$ cat src/rtl/ft245_sync_stream_tx.sv
// FT245 synchronous-mode transmit streamer: buffers source words in a FIFO and sends them
// least-significant byte first over the FT2232H bus, or sends an incrementing test pattern.
module ft245_sync_stream_tx #(
    parameter int DATA_W     = 16,
    parameter int DEPTH_LOG2 = 4,
    parameter int CNT_W      = 32,
    parameter int BLINK_BIT  = 22
) (
    input  logic                  clk_i,
    input  logic                  rst_i,
    input  logic [DATA_W-1:0]     s_data_i,
    input  logic                  s_valid_i,
    output logic                  s_ready_o,
    input  logic                  mode_i,
    input  logic                  enable_i,
    inout  wire  [7:0]            adbus_io,
    input  logic                  txe_i,
    output logic                  wr_n_o,
    output logic                  oe_n_o,
    output logic [DEPTH_LOG2:0]   fifo_level_o,
    output logic [CNT_W-1:0]      tx_bytes_o,
    output logic                  blinker_o
);

    localparam int BYTES = DATA_W / 8;
    localparam int DEPTH = 1 << DEPTH_LOG2;
    localparam int IDX_W = (BYTES > 1) ? $clog2(BYTES) : 1;
    localparam logic [IDX_W-1:0]    LAST_IDX   = IDX_W'(BYTES - 1);
    localparam logic [DEPTH_LOG2:0] LEVEL_FULL = (DEPTH_LOG2 + 1)'(DEPTH);
    localparam logic [DEPTH_LOG2:0] LEVEL_ZERO = (DEPTH_LOG2 + 1)'(0);

    typedef enum logic [0:0] {
        S_IDLE = 1'b0,
        S_SEND = 1'b1
    } state_t;

    logic [DATA_W-1:0]     mem_r [DEPTH];
    logic [DEPTH_LOG2-1:0] wr_ptr_r;
    logic [DEPTH_LOG2-1:0] rd_ptr_r;
    logic [DEPTH_LOG2:0]   level_r;
    logic [DEPTH_LOG2:0]   level_nxt_s;
    logic                  ready_r;

    state_t                state_r;
    state_t                state_nxt_s;
    logic [DATA_W-1:0]     shift_r;
    logic [DATA_W-1:0]     shift_nxt_s;
    logic [DATA_W-1:0]     fifo_word_s;
    logic [IDX_W-1:0]      byte_idx_r;
    logic                  word_mode_r;
    logic [7:0]            pat_r;
    logic [7:0]            pat_nxt_s;
    logic [7:0]            data_r;
    logic                  wr_n_r;
    logic [CNT_W-1:0]      tx_bytes_r;

    logic                  push_s;
    logic                  pop_s;
    logic                  load_pat_s;
    logic                  empty_s;
    logic                  consume_s;
    logic                  last_s;
    logic                  at_boundary_s;
    logic                  start_word_s;
    logic                  start_pat_s;
    logic                  wr_n_nxt_s;

    assign push_s        = s_valid_i && ready_r;
    assign empty_s       = (level_r == LEVEL_ZERO);
    assign fifo_word_s   = mem_r[rd_ptr_r];
    assign shift_nxt_s   = shift_r >> 4'd8;
    // A byte leaves only when the FT sees WR# low with TXE# low on the same edge.
    assign consume_s     = (state_r == S_SEND) && !wr_n_r && !txe_i;
    // Pattern mode treats every byte as its own word, so mode/enable are re-sampled per byte.
    assign last_s        = word_mode_r || (byte_idx_r == LAST_IDX);
    assign at_boundary_s = (state_r == S_IDLE) || (consume_s && last_s);
    assign start_pat_s   = enable_i && mode_i;
    assign start_word_s  = enable_i && !mode_i && !empty_s;
    assign pat_nxt_s     = (consume_s && word_mode_r) ? (pat_r + 8'd1) : pat_r;

    assign s_ready_o    = ready_r;
    assign fifo_level_o = level_r;
    assign tx_bytes_o   = tx_bytes_r;
    assign blinker_o    = tx_bytes_r[BLINK_BIT];
    assign wr_n_o       = wr_n_r;
    assign oe_n_o       = 1'b1;
    assign adbus_io     = data_r;

    // FIFO level after this cycle's push/pop; simultaneous push and pop leaves it unchanged.
    always_comb begin
        level_nxt_s = level_r;
        case ({push_s, pop_s})
            2'b10:   level_nxt_s = level_r + (DEPTH_LOG2 + 1)'(1);
            2'b01:   level_nxt_s = level_r - (DEPTH_LOG2 + 1)'(1);
            default: level_nxt_s = level_r;
        endcase
    end

    // FIFO storage write port.
    always_ff @(posedge clk_i) begin
        if (push_s) begin
            mem_r[wr_ptr_r] <= s_data_i;
        end
    end

    // FIFO pointers, level and registered ready.
    always_ff @(posedge clk_i or negedge rst_i) begin
        if (!rst_i) begin
            wr_ptr_r <= DEPTH_LOG2'(0);
            rd_ptr_r <= DEPTH_LOG2'(0);
            level_r  <= LEVEL_ZERO;
            ready_r  <= 1'b0;
        end else begin
            if (push_s) begin
                wr_ptr_r <= wr_ptr_r + DEPTH_LOG2'(1);
            end
            if (pop_s) begin
                rd_ptr_r <= rd_ptr_r + DEPTH_LOG2'(1);
            end
            level_r <= level_nxt_s;
            ready_r <= (level_nxt_s != LEVEL_FULL);
        end
    end

    // State register.
    always_ff @(posedge clk_i or negedge rst_i) begin
        if (!rst_i) begin
            state_r <= S_IDLE;
        end else begin
            state_r <= state_nxt_s;
        end
    end

    // Next-state logic: leave S_SEND only after the last byte of a word with nothing to follow.
    always_comb begin
        state_nxt_s = state_r;
        case (state_r)
            S_IDLE: begin
                if (start_pat_s || start_word_s) begin
                    state_nxt_s = S_SEND;
                end else begin
                    state_nxt_s = S_IDLE;
                end
            end
            S_SEND: begin
                if (consume_s && last_s) begin
                    if (start_pat_s || start_word_s) begin
                        state_nxt_s = S_SEND;
                    end else begin
                        state_nxt_s = S_IDLE;
                    end
                end else begin
                    state_nxt_s = S_SEND;
                end
            end
            default: state_nxt_s = S_IDLE;
        endcase
    end

    // Output/control decode: word pop, pattern load and the next WR# level.
    always_comb begin
        pop_s      = at_boundary_s && start_word_s;
        load_pat_s = at_boundary_s && start_pat_s;
        wr_n_nxt_s = !((state_nxt_s == S_SEND) && !txe_i && enable_i);
    end

    // Datapath: bus byte, shift register, pattern generator, byte counter and WR#.
    always_ff @(posedge clk_i or negedge rst_i) begin
        if (!rst_i) begin
            shift_r     <= DATA_W'(0);
            byte_idx_r  <= IDX_W'(0);
            word_mode_r <= 1'b0;
            pat_r       <= 8'h00;
            data_r      <= 8'h00;
            wr_n_r      <= 1'b1;
            tx_bytes_r  <= CNT_W'(0);
        end else begin
            pat_r  <= pat_nxt_s;
            wr_n_r <= wr_n_nxt_s;
            if (consume_s) begin
                tx_bytes_r <= tx_bytes_r + CNT_W'(1);
            end
            if (pop_s) begin
                shift_r     <= fifo_word_s;
                data_r      <= fifo_word_s[7:0];
                byte_idx_r  <= IDX_W'(0);
                word_mode_r <= 1'b0;
            end else if (load_pat_s) begin
                data_r      <= pat_nxt_s;
                word_mode_r <= 1'b1;
            end else if (consume_s && !last_s) begin
                shift_r    <= shift_nxt_s;
                data_r     <= shift_nxt_s[7:0];
                byte_idx_r <= byte_idx_r + IDX_W'(1);
            end
        end
    end

endmodule

$ cat config.mk
export PLATFORM = ihp-sg13g2
export DESIGN_NAME = ft245_sync_stream_tx
export DESIGN_NICKNAME = d
export VERILOG_FILES = /design/src/rtl/ft245_sync_stream_tx.sv
export SDC_FILE = /design/constraint.sdc
export NUM_CORES = 1
export LEC_CHECK = 0
export BUFFER_PORTS_ARGS = -buffer_cell sg13g2_buf_4
export CAP_MARGIN = 15
export CORE_ASPECT_RATIO = 1.5
export CORE_MARGIN = 20
export CORE_UTILIZATION = 54
export DETAILED_ROUTE_END_ITERATION = 12
export PLACE_DENSITY = 0.77
export SLEW_MARGIN = 20
export SYNTH_ARGS = -nofsm -noshare
export SYNTH_HDL_FRONTEND = slang
export SYNTH_SLANG_ARGS = --single-unit
$ cat constraint.sdc
create_clock -name clk_i -period 1.45 [get_ports clk_i]
set_clock_uncertainty 0.1 [all_clocks]
set_input_delay 0 -clock clk_i [delete_from_list [all_inputs] [get_ports clk_i]]
set_output_delay 0 -clock clk_i [all_outputs]
set_load 0.05 [all_outputs]
Yosys cells after proc, flatten, opt, wreduce, memory -nomap -nowiden:

Memory sizes are Yosys's and may differ from the RTL's.
Index checks and enable logic that the tools add are counted.

* bits in registers: 82
* latch bits: 0
* bits in writable memories: 256
* ROM bits: 0
* input port bits: 22
* output and inout port bits: 49
* word-level logic and storage cells: 70
* memories: 1

* add/sub/neg operators: 7
* multiply operators: 0
* div/mod/pow operators: 0
* order comparisons: 0
* equality and inequality tests: 4
* shift-type cells: 0
* multiplexer cells: 18
* bitwise gates (word level): 1
* reduce and logical (&&, ||, !) cells: 27

Memories
* mem_r: words 16, width 16, read ports 1, clocked after memory_dff 0, write ports 1, RTL line 37 `logic [DATA_W-1:0] mem_r [DEPTH];`

Operators by type and width (number)
* $mux 16: 3
* $add 32x1->32 const B: 1
* $mux 8: 4
* $logic_and 1x1->1: 13
* $pmux 5 s2: 1
* $mux 1: 9
* $add 4x1->4 const B: 2
* $add 8x1->8 const B: 1
* $logic_not 1->1: 6
* $add 5x1->5 const B: 1
* $logic_not 5->1: 1
* $ne 5x5->1 const B: 1
* $sub 5x1->5 const B: 1
* $reduce_bool 2->1: 2
* $logic_or 1x1->1: 3
* $reduce_bool 3->1: 1
* $eq 2x1->1 const B: 1
* $eq 2x2->1 const B: 1
* $ne 2x2->1 const B: 1
* $pmux 1 s2: 1
* $reduce_and 2->1: 1
* $add 1x1->1 const B: 1
* $not 1->1: 1

Longest topological paths before layout:

Gate-level depths: netlist (run 1).

* depth after elaboration: 10
* mapped depth: 9
* depth with buffers taken out: 5

Worst setup path after synthesis (run 1):

No wires, ideal clock.

* path kind: reg-to-reg
* from: register ready_r, in the netlist s_ready_o
* to: memory mem_r[13][14]
* library setup time: 0.122 ns
* arrival: 1.349 ns
* required time: 1.228 ns
* setup slack: -0.121 ns
* stages on the path, launching flop included: 10
* period minus slack after synthesis: 1.571 ns
* cells stage by stage: dfrbpq_1 and2_1 buf_2 nand2_1 or2_1 buf_1 nor2_1 buf_2 buf_2 mux2_1

* cells in the longest elaborated chain, start to end: 3

Ends and longest elaborated chain
* start, declared: RTL line 42 `logic ready_r;`
* start signal, assigned: RTL line 121 `ready_r <= (level_nxt_s != LEVEL_FULL);`
* $logic_and 1x1->1: RTL line 68 `assign push_s = s_valid_i && ready_r;`
* $mux 1: RTL line 101 `if (push_s) begin`
* $mux 1 (not written as such): RTL line 102 `mem_r[wr_ptr_r] <= s_data_i;`
* end, declared: RTL line 37

No other way between the ends.

Worst setup path after layout (run 1):

* from: register ready_r, in the netlist s_ready_o
* to: memory mem_r[7][14]

Same word-level chain as after synthesis.

==> results of run 1 <==
metal layers:
metal | track usage (%) | vias to the layer above | wire [um]
Metal1 | - | 4957 | -
Metal2 | 25.6 | 4544 | 29300
Metal3 | 13.0 | 254 | 19900
Metal4 | 0.139 | 2 | 1730
Metal5 | 0 | - | 5
sequential cells by signal, indices dropped and copies added, names as in the netlist:
register	cells
adbus_io	8
rd_ptr_r	4
pat_r	8
wr_n_o	1
tx_bytes_o	32
fifo_level_o	5
state_r	1
s_ready_o	1
mem_r	256
shift_r	8
wr_ptr_r	4
word_mode_r	1
byte_idx_r	1
critical path, cell delays in order (launching register included):
cell and delay [ns]:
sg13g2_dfrbpq_2 0.20, sg13g2_and2_1 0.16, sg13g2_nand3_1 0.21, sg13g2_buf_1 0.12, sg13g2_nor2_1 0.16, sg13g2_buf_8 0.16
sg13g2_buf_2 0.10, sg13g2_mux2_1 0.15
logic make-up (layout without fill, tap and decap cells):
family	Yosys count	in the layout
buf+inv	138	347
compound gates	48	48
mux	331	331
flops	330	330
simple gates	204	204
xor+xnor	47	47
other cells	1	257
where the power goes:
| part | internal (W) | switching, W | total [W] |
|---|---|---|---|
| registers | 0.0175 | 0.00161 | 0.0191 |
| clock network | 0.00533 | 0.00270 | 0.00803 |
| logic | 0.00556 | 0.00347 | 0.00903 |
cell type report:
type,instances,area [sq um]
inverters,23,125
tie cells,257,1870
fillers,2096,15600
flip-flops and latches,330,16200
multi-input cells,630,10600
clock buffers,58,2430
repair buffers,266,3370
path summary, 6_finish.rpt:
kind | startpoint | to | slack [ns]
setup / recovery | s_ready_o$_DFF_PN0_ | mem_r[7][14]$_DFFE_PP_ | -0.03
hold / removal | rst_i | pat_r[3]$_DFF_PN0_ | 0.15
setup reg to reg | s_ready_o$_DFF_PN0_ | mem_r[7][14]$_DFFE_PP_ | -0.03
hold reg to reg | tx_bytes_o[31]$_DFFE_PN0P_ | tx_bytes_o[31]$_DFFE_PN0P_ | 0.19
max in group asynchronous | rst_i | tx_bytes_o[4]$_DFFE_PN0P_ | 0.61
min in group clk_i | s_data_i[15] | mem_r[6][15]$_DFFE_PP_ | 0.15
metrics by stage:
step / TNS [ns] / total power [W]
after floorplan: 0 / 0.0251
final: -0.0637 / 0.0361
after CTS: 0 / 0.0361
after global placement: -0.00224 / 0.0276
after global routing: -3.25 / 0.0374
after detailed placement: -0.198 / 0.0279
synthesized netlist by cell type:
library cell     instances  share of area (%)
sg13g2_nand4_1          15               0.59
sg13g2_or3_2             1              0.052
sg13g2_and4_1            2               0.10
sg13g2_a221oi_1          4               0.21
sg13g2_nor3_2            3               0.18
sg13g2_mux2_1          259                 17
sg13g2_xor2_1           12               0.63
sg13g2_buf_2            38                1.2
sg13g2_a21o_1            6               0.28
sg13g2_nor4_2            1              0.079
sg13g2_nor2_1           40                1.0
sg13g2_nand2_1          43                1.1
sg13g2_mux4_1           72                9.9
sg13g2_nand2b_1         12               0.39
sg13g2_buf_4             1              0.052
sg13g2_a21oi_1           6               0.20
sg13g2_tiehi             1              0.026
sg13g2_or2_1             4               0.13
sg13g2_and2_1           11               0.36
sg13g2_and3_1            5               0.23
sg13g2_nand3_1          30               0.98
sg13g2_nor3_1           17               0.56
sg13g2_nand3b_1          4               0.18
sg13g2_o21ai_1          12               0.39
sg13g2_a22oi_1          20               0.78
sg13g2_or3_1             2              0.092
sg13g2_nor2b_1           4               0.13
sg13g2_buf_1            76                2.0
sg13g2_inv_1            23               0.45
sg13g2_nor4_1           10               0.39
sg13g2_dfrbpq_1        330                 58
sg13g2_xnor2_1          35                1.8
what timing repair did:
item / in CTS / in global routing
hold buffers: 32 / 0
hold endpoints to repair: 267 / 0
pin swaps: 0 / 10
gates resized for setup: 4 / 32
setup buffers: 2 / 10
endpoints found under the setup margin: 13 / 159
==> impl_results.md, run 1 <==
- Status: finished, violations left
- Violated checks: negative setup slack
- Final period util: 102%
- Wire length of the first global-routing pass: approximately 77000 um
- Portion of netlist area occupied by mux cells: approximately 27%
- Synthesis-to-layout area growth: 24.7%
- Total CTS buffers: ~50
- Total half-perimeter wirelength after legalization and detailed placement: 36800 um
- Most common cell after layout, fill and taps aside: sg13g2_dfrbpq_1
- Die H: around 320 um
- Weighted congestion reported at the end of routability-driven placement: 0.507
- Seq/Total Area, Yosys: around 60%
- Final std cells w/o fill: roughly 1600
- Clock latency on the worst-skew pair: between 0.3 and 0.4 ns
- Pwr dens: 1050 nW/um^2
- Clock sinks: 330
- Vias in the first global route: about 10000
- Placed cell area: roughly 31000 sq um
- Final Slew Violations: 0
- Netlist area before placement: 27700 sq um
- Fraction of final layout cells sized beyond drive strength 1: 14.1%
- Initial Utilization: between 50 and 60%
- Initial antenna violation count: 0
- Cells after DPL: approximately 1500
- GRT Total Usage: a little under a tenth
- Post-synthesis register bit count: 330
- Worst hold margin: 0.149 ns
- Layout Nets: between 1500 and 2000
- Area of the die: roughly 71000 sq um
- Setup repair after global routing missed its margin: yes
- Most frequent cells in the layout: sg13g2_dfrbpq_1, sg13g2_mux2_1, sg13g2_tiehi
- Clock Pin Slew Worst Setup and Hold Paths: around 0.03 ns
- Antenna diode count: 0
- Final count of hold timing violations: 0
- Critical Path AT: 1.59 ns
- Xor/xnor cell area share of the yosys netlist: 2.46%
- Via density per instance: around 6.2
- Remaining global-route overflow: 0
- Data required time of the critical path: 1.55 ns
- Critical path type: flop to flop
- Maximum number of pins on one net before global-route repair: 9
- Max Freq: ~670 MHz
- Number of detailed-route iterations in the first pass: 5
- Standard-cell row count: 72
- Largest family of logic cells by synthesized area: multiplexers
- Post-synth cell types: 32
- Tightest Hold Check Type: input pin to asynchronous set/reset pin
- Deepest level of the CTS H-tree: 3
- Complex-gate fraction of the synthesized area: 1.86%
- Tap cells: 0
- Post-route worst setup slack: -0.0331 ns
- Core Box Area: between 50000 and 60000 sq um
- Syn Inst Count: around 1100
- Final Instance Area: about 35000 sq um
- Initial DRC Count: approximately 580
- Bufs on Longest Clock Path: 3
- Critical Path Source Type: flop
- Final routed DRC violation total: 0
- Buffer cell driving the clock tree root: sg13g2_buf_8
- WL final: between 50000 and 60000 um
- Via Count: between 9000 and 10000
- Pins over their fanout limit: 0
- Largest vdd supply drop: around 22 mV
- Slew at the pin closest to its max-slew limit: around 0.43 ns
- Fraction of the mapped netlist area in simple logic gates: between 6 and 7%
- Pleak: approximately 1300 nW
- Core utilization of the finished layout: between 60 and 70%
- Critical path capture point type: flop
- Count of warnings emitted by yosys: 1
- Final worst path period need: 1.48 ns
- Worst slew slack as a fraction of its limit: between 80% and 90%
- Number of I/O pins: 71
- Total of buffers placed on input and output ports: 61
- Finish-stage setup viols: 2
- Die width: 225 um
- Worst slack at placement: -0.0625 ns
- Clock tree from TritonCTS: built
- Max Cap Violations: 0
- R2r worst-path depth: 7
- Worst Path Max Fanout: 8
- Number of nets still failing antenna checks after routing: 0
- Synthesized area per cell: approximately 25 sq um
- Routed length per placed instance: ~33 um
Note: power is estimated with default switching activity, not from simulation.
==> inputs of run 2 (changes only) <==
CELL_PAD_IN_SITES_DETAIL_PLACEMENT = 0   (was default)
CELL_PAD_IN_SITES_GLOBAL_PLACEMENT = 1   (was default)
CORE_UTILIZATION = 47   (was 54)
PLACE_DENSITY = default   (was 0.77)
PLACE_DENSITY_LB_ADDON = 0.1   (was default)
==> impl_results.md, run 2 (synthesis gave the netlist of run 1 again) <==
- Post-route worst setup slack: 0.0816 ns (+0.115 ns)
- Final worst path period need: 1.37 ns (-0.115 ns)
- Critical path capture point type: flop
- Final std cells w/o fill: 1570 (+0.38%)
- Initial antenna violation count: 0 (unchanged)
- Final period util: 94.4% (-7.9 points)
- Critical path type: flop to flop
- Fraction of final layout cells sized beyond drive strength 1: 14.7% (+0.58 points)
- Layout Nets: 1587 (+0.38%)
- Total power after layout: 0.0366 W (+1.3%)
- Bufs on Longest Clock Path: 3 (unchanged)
- Most common cell after layout, fill and taps aside: sg13g2_dfrbpq_1
- Synthesis-to-layout area growth: 25.7%
- Clock Pin Slew Worst Setup and Hold Paths: 0.02 ns (about the same)
- Buffer cell driving the clock tree root: sg13g2_buf_16
- Most frequent cells in the layout: sg13g2_dfrbpq_1, sg13g2_mux2_1, sg13g2_tiehi
- Initial Utilization: 48.1% (-7.1 points)
- Clock tree from TritonCTS: built
- GRT Total Usage: 8.41% (-0.94 points)
- Final count of hold timing violations: 0 (unchanged)
- Weighted congestion reported at the end of routability-driven placement: 0.515 (+1.5%)
- Total of buffers placed on input and output ports: 61 (unchanged)
- Antenna diode count: 0 (unchanged)
- Standard-cell row count: 77 (+6.9%)
- Cells after DPL: 1472 (+0.68%)
- Pins over their fanout limit: 0 (unchanged)
- Clock sinks: 330 (unchanged)
- Critical Path AT: 1.42 ns (-0.17 ns)
- Routed length per placed instance: 32.6 um (about the same)
- Pleak: 1710 nW (+35%)
- Number of flip-flops in the largest register: 256 (unchanged)
- Setup repair after global routing missed its margin: yes
- Total CTS buffers: 51 (unchanged)
- Tightest Hold Check Type: input pin to flop
- Wl on Metal2: 28000 um (-4.4%)
- Detailed-routed wire length on Metal3: 22100 um (+11%)
- Area of the die: 80300 sq um (+13%)
- Register with the most flip-flops: mem_r
- Vias in the first global route: 10000 (-2.0%)
- Pwr dens: 1050 nW/um^2 (+0.50%)
- Via density per instance: 6.02 (-3.5%)
- Largest vdd supply drop: 18.4 mV (-16%)
- Core Box Area: 57600 sq um (+15%)
- Tap cells: 0 (unchanged)
- Final Slew Violations: 0 (unchanged)
- Data required time of the critical path: 1.50 ns (-0.05 ns)
- Worst slew slack as a fraction of its limit: 87.8% (+4.9 points)
- Worst hold margin: 0.0550 ns (-0.0944 ns)
- Number of nets still failing antenna checks after routing: 0 (unchanged)
- Total half-perimeter wirelength after legalization and detailed placement: 37100 um (+0.89%)
- Clock latency on the worst-skew pair: 0.27 ns (-0.06 ns)
- Max Cap Violations: 0 (unchanged)
- Routed length on Metal4: 1040 um (-40%)
- Number of I/O pins: 71 (unchanged)
- Fill count: 2684 (+28%)
- Remaining global-route overflow: 0 (unchanged)
- Worst slack at placement: -0.0890 ns (-0.0265 ns)
- Initial DRC Count: 344 (-41%)
- Final routed DRC violation total: 0 (unchanged)
- Finish-stage setup viols: 0 (-2)
- Critical Path Source Type: flop
- Deepest level of the CTS H-tree: 3 (unchanged)
- Worst Path Max Fanout: 8 (unchanged)
- Via Count: 9451 (-3.1%)
- WL final: 51200 um (+0.46%)
- Die H: 337 um (+6.3%)
- Maximum number of pins on one net before global-route repair: 9 (unchanged)
- Slew at the pin closest to its max-slew limit: 0.305 ns (-0.122 ns)
- Wire length of the first global-routing pass: 76700 um (-0.95%)
- Die width: 238 um (+5.9%)
- Status: completed
- Max Freq: 731 MHz (+8.4%)
- Number of detailed-route iterations in the first pass: 4 (-1)
==> run 2: path summary, 6_finish.rpt <==
check / end / slack, ns / start / cells after the start
max: tx_bytes_o[24]$_DFFE_PN0P_ / 0.08 / state_r$_DFF_PN0_ / 6
min: fifo_level_o[1]$_DFF_PN0_ / 0.05 / mode_i / 5
max reg2reg: tx_bytes_o[24]$_DFFE_PN0P_ / 0.08 / state_r$_DFF_PN0_ / 6
min reg2reg: tx_bytes_o[31]$_DFFE_PN0P_ / 0.18 / tx_bytes_o[31]$_DFFE_PN0P_ / 1
max in group asynchronous: tx_bytes_o[10]$_DFFE_PN0P_ / 0.59 / rst_i / 4
min in group asynchronous: tx_bytes_o[19]$_DFFE_PN0P_ / 0.23 / rst_i / 2
==> run 2: power by group <==
part           internal [W]  total [W]  switching (W)
Combinational       0.00553    0.00900        0.00347
Clock               0.00581    0.00856        0.00275
Sequential           0.0175     0.0190        0.00156
Total                0.0288     0.0366        0.00778
==> run 2: per-layer routing <==
layer / vias up / part of all wire, % / GRT usage [%]
Metal5: - / 0 / 0
Metal4: 0 / 2.0 / 0.0875
Metal3: 127 / 43 / 13.0
Metal2: 4354 / 55 / 21.5
Metal1: 4970 / - / -
==> run 2: through the flow <==
| step | util [%] | cell area [sq um] | TNS, ns |
|---|---|---|---|
| after global placement | 54.6 | 31400 | -0.408 |
| after global routing | 60.5 | 34800 | -0.259 |
| after detailed placement | 54.6 | 31400 | -0.765 |
| after CTS | 60.1 | 34600 | 0 |
| after floorplan | - | 29600 | 0 |
| final | 60.5 | 34800 | 0 |
==> run 2: cell type report <==
type,instances,area (sq um),area share [%]
clock buffers,58,2630,7.56
inverters,23,125,0.360
multi-input cells,630,10600,30.4
flip-flops and latches,330,16200,46.5
tie cells,257,1870,5.36
repair buffers,272,3420,9.84
==> run 2: critical path, stage by stage, from the launching register on <==
cell	delay (ns)
sg13g2_dfrbpq_1	0.23
sg13g2_nand4_1	0.18
sg13g2_nor3_2	0.16
sg13g2_nand4_1	0.13
sg13g2_buf_2	0.16
sg13g2_nor4_2	0.17
sg13g2_xor2_1	0.12
==> run 2: repair_timing <==
action / 4_1_cts / 5_1_grt
setup buffers: 3 / 9
resized for setup: 7 / 29
pin swaps: 2 / 13
setup endpoints to repair: 28 / 147
hold buffers: 29 / 0
endpoints found under the hold margin: 200 / 0
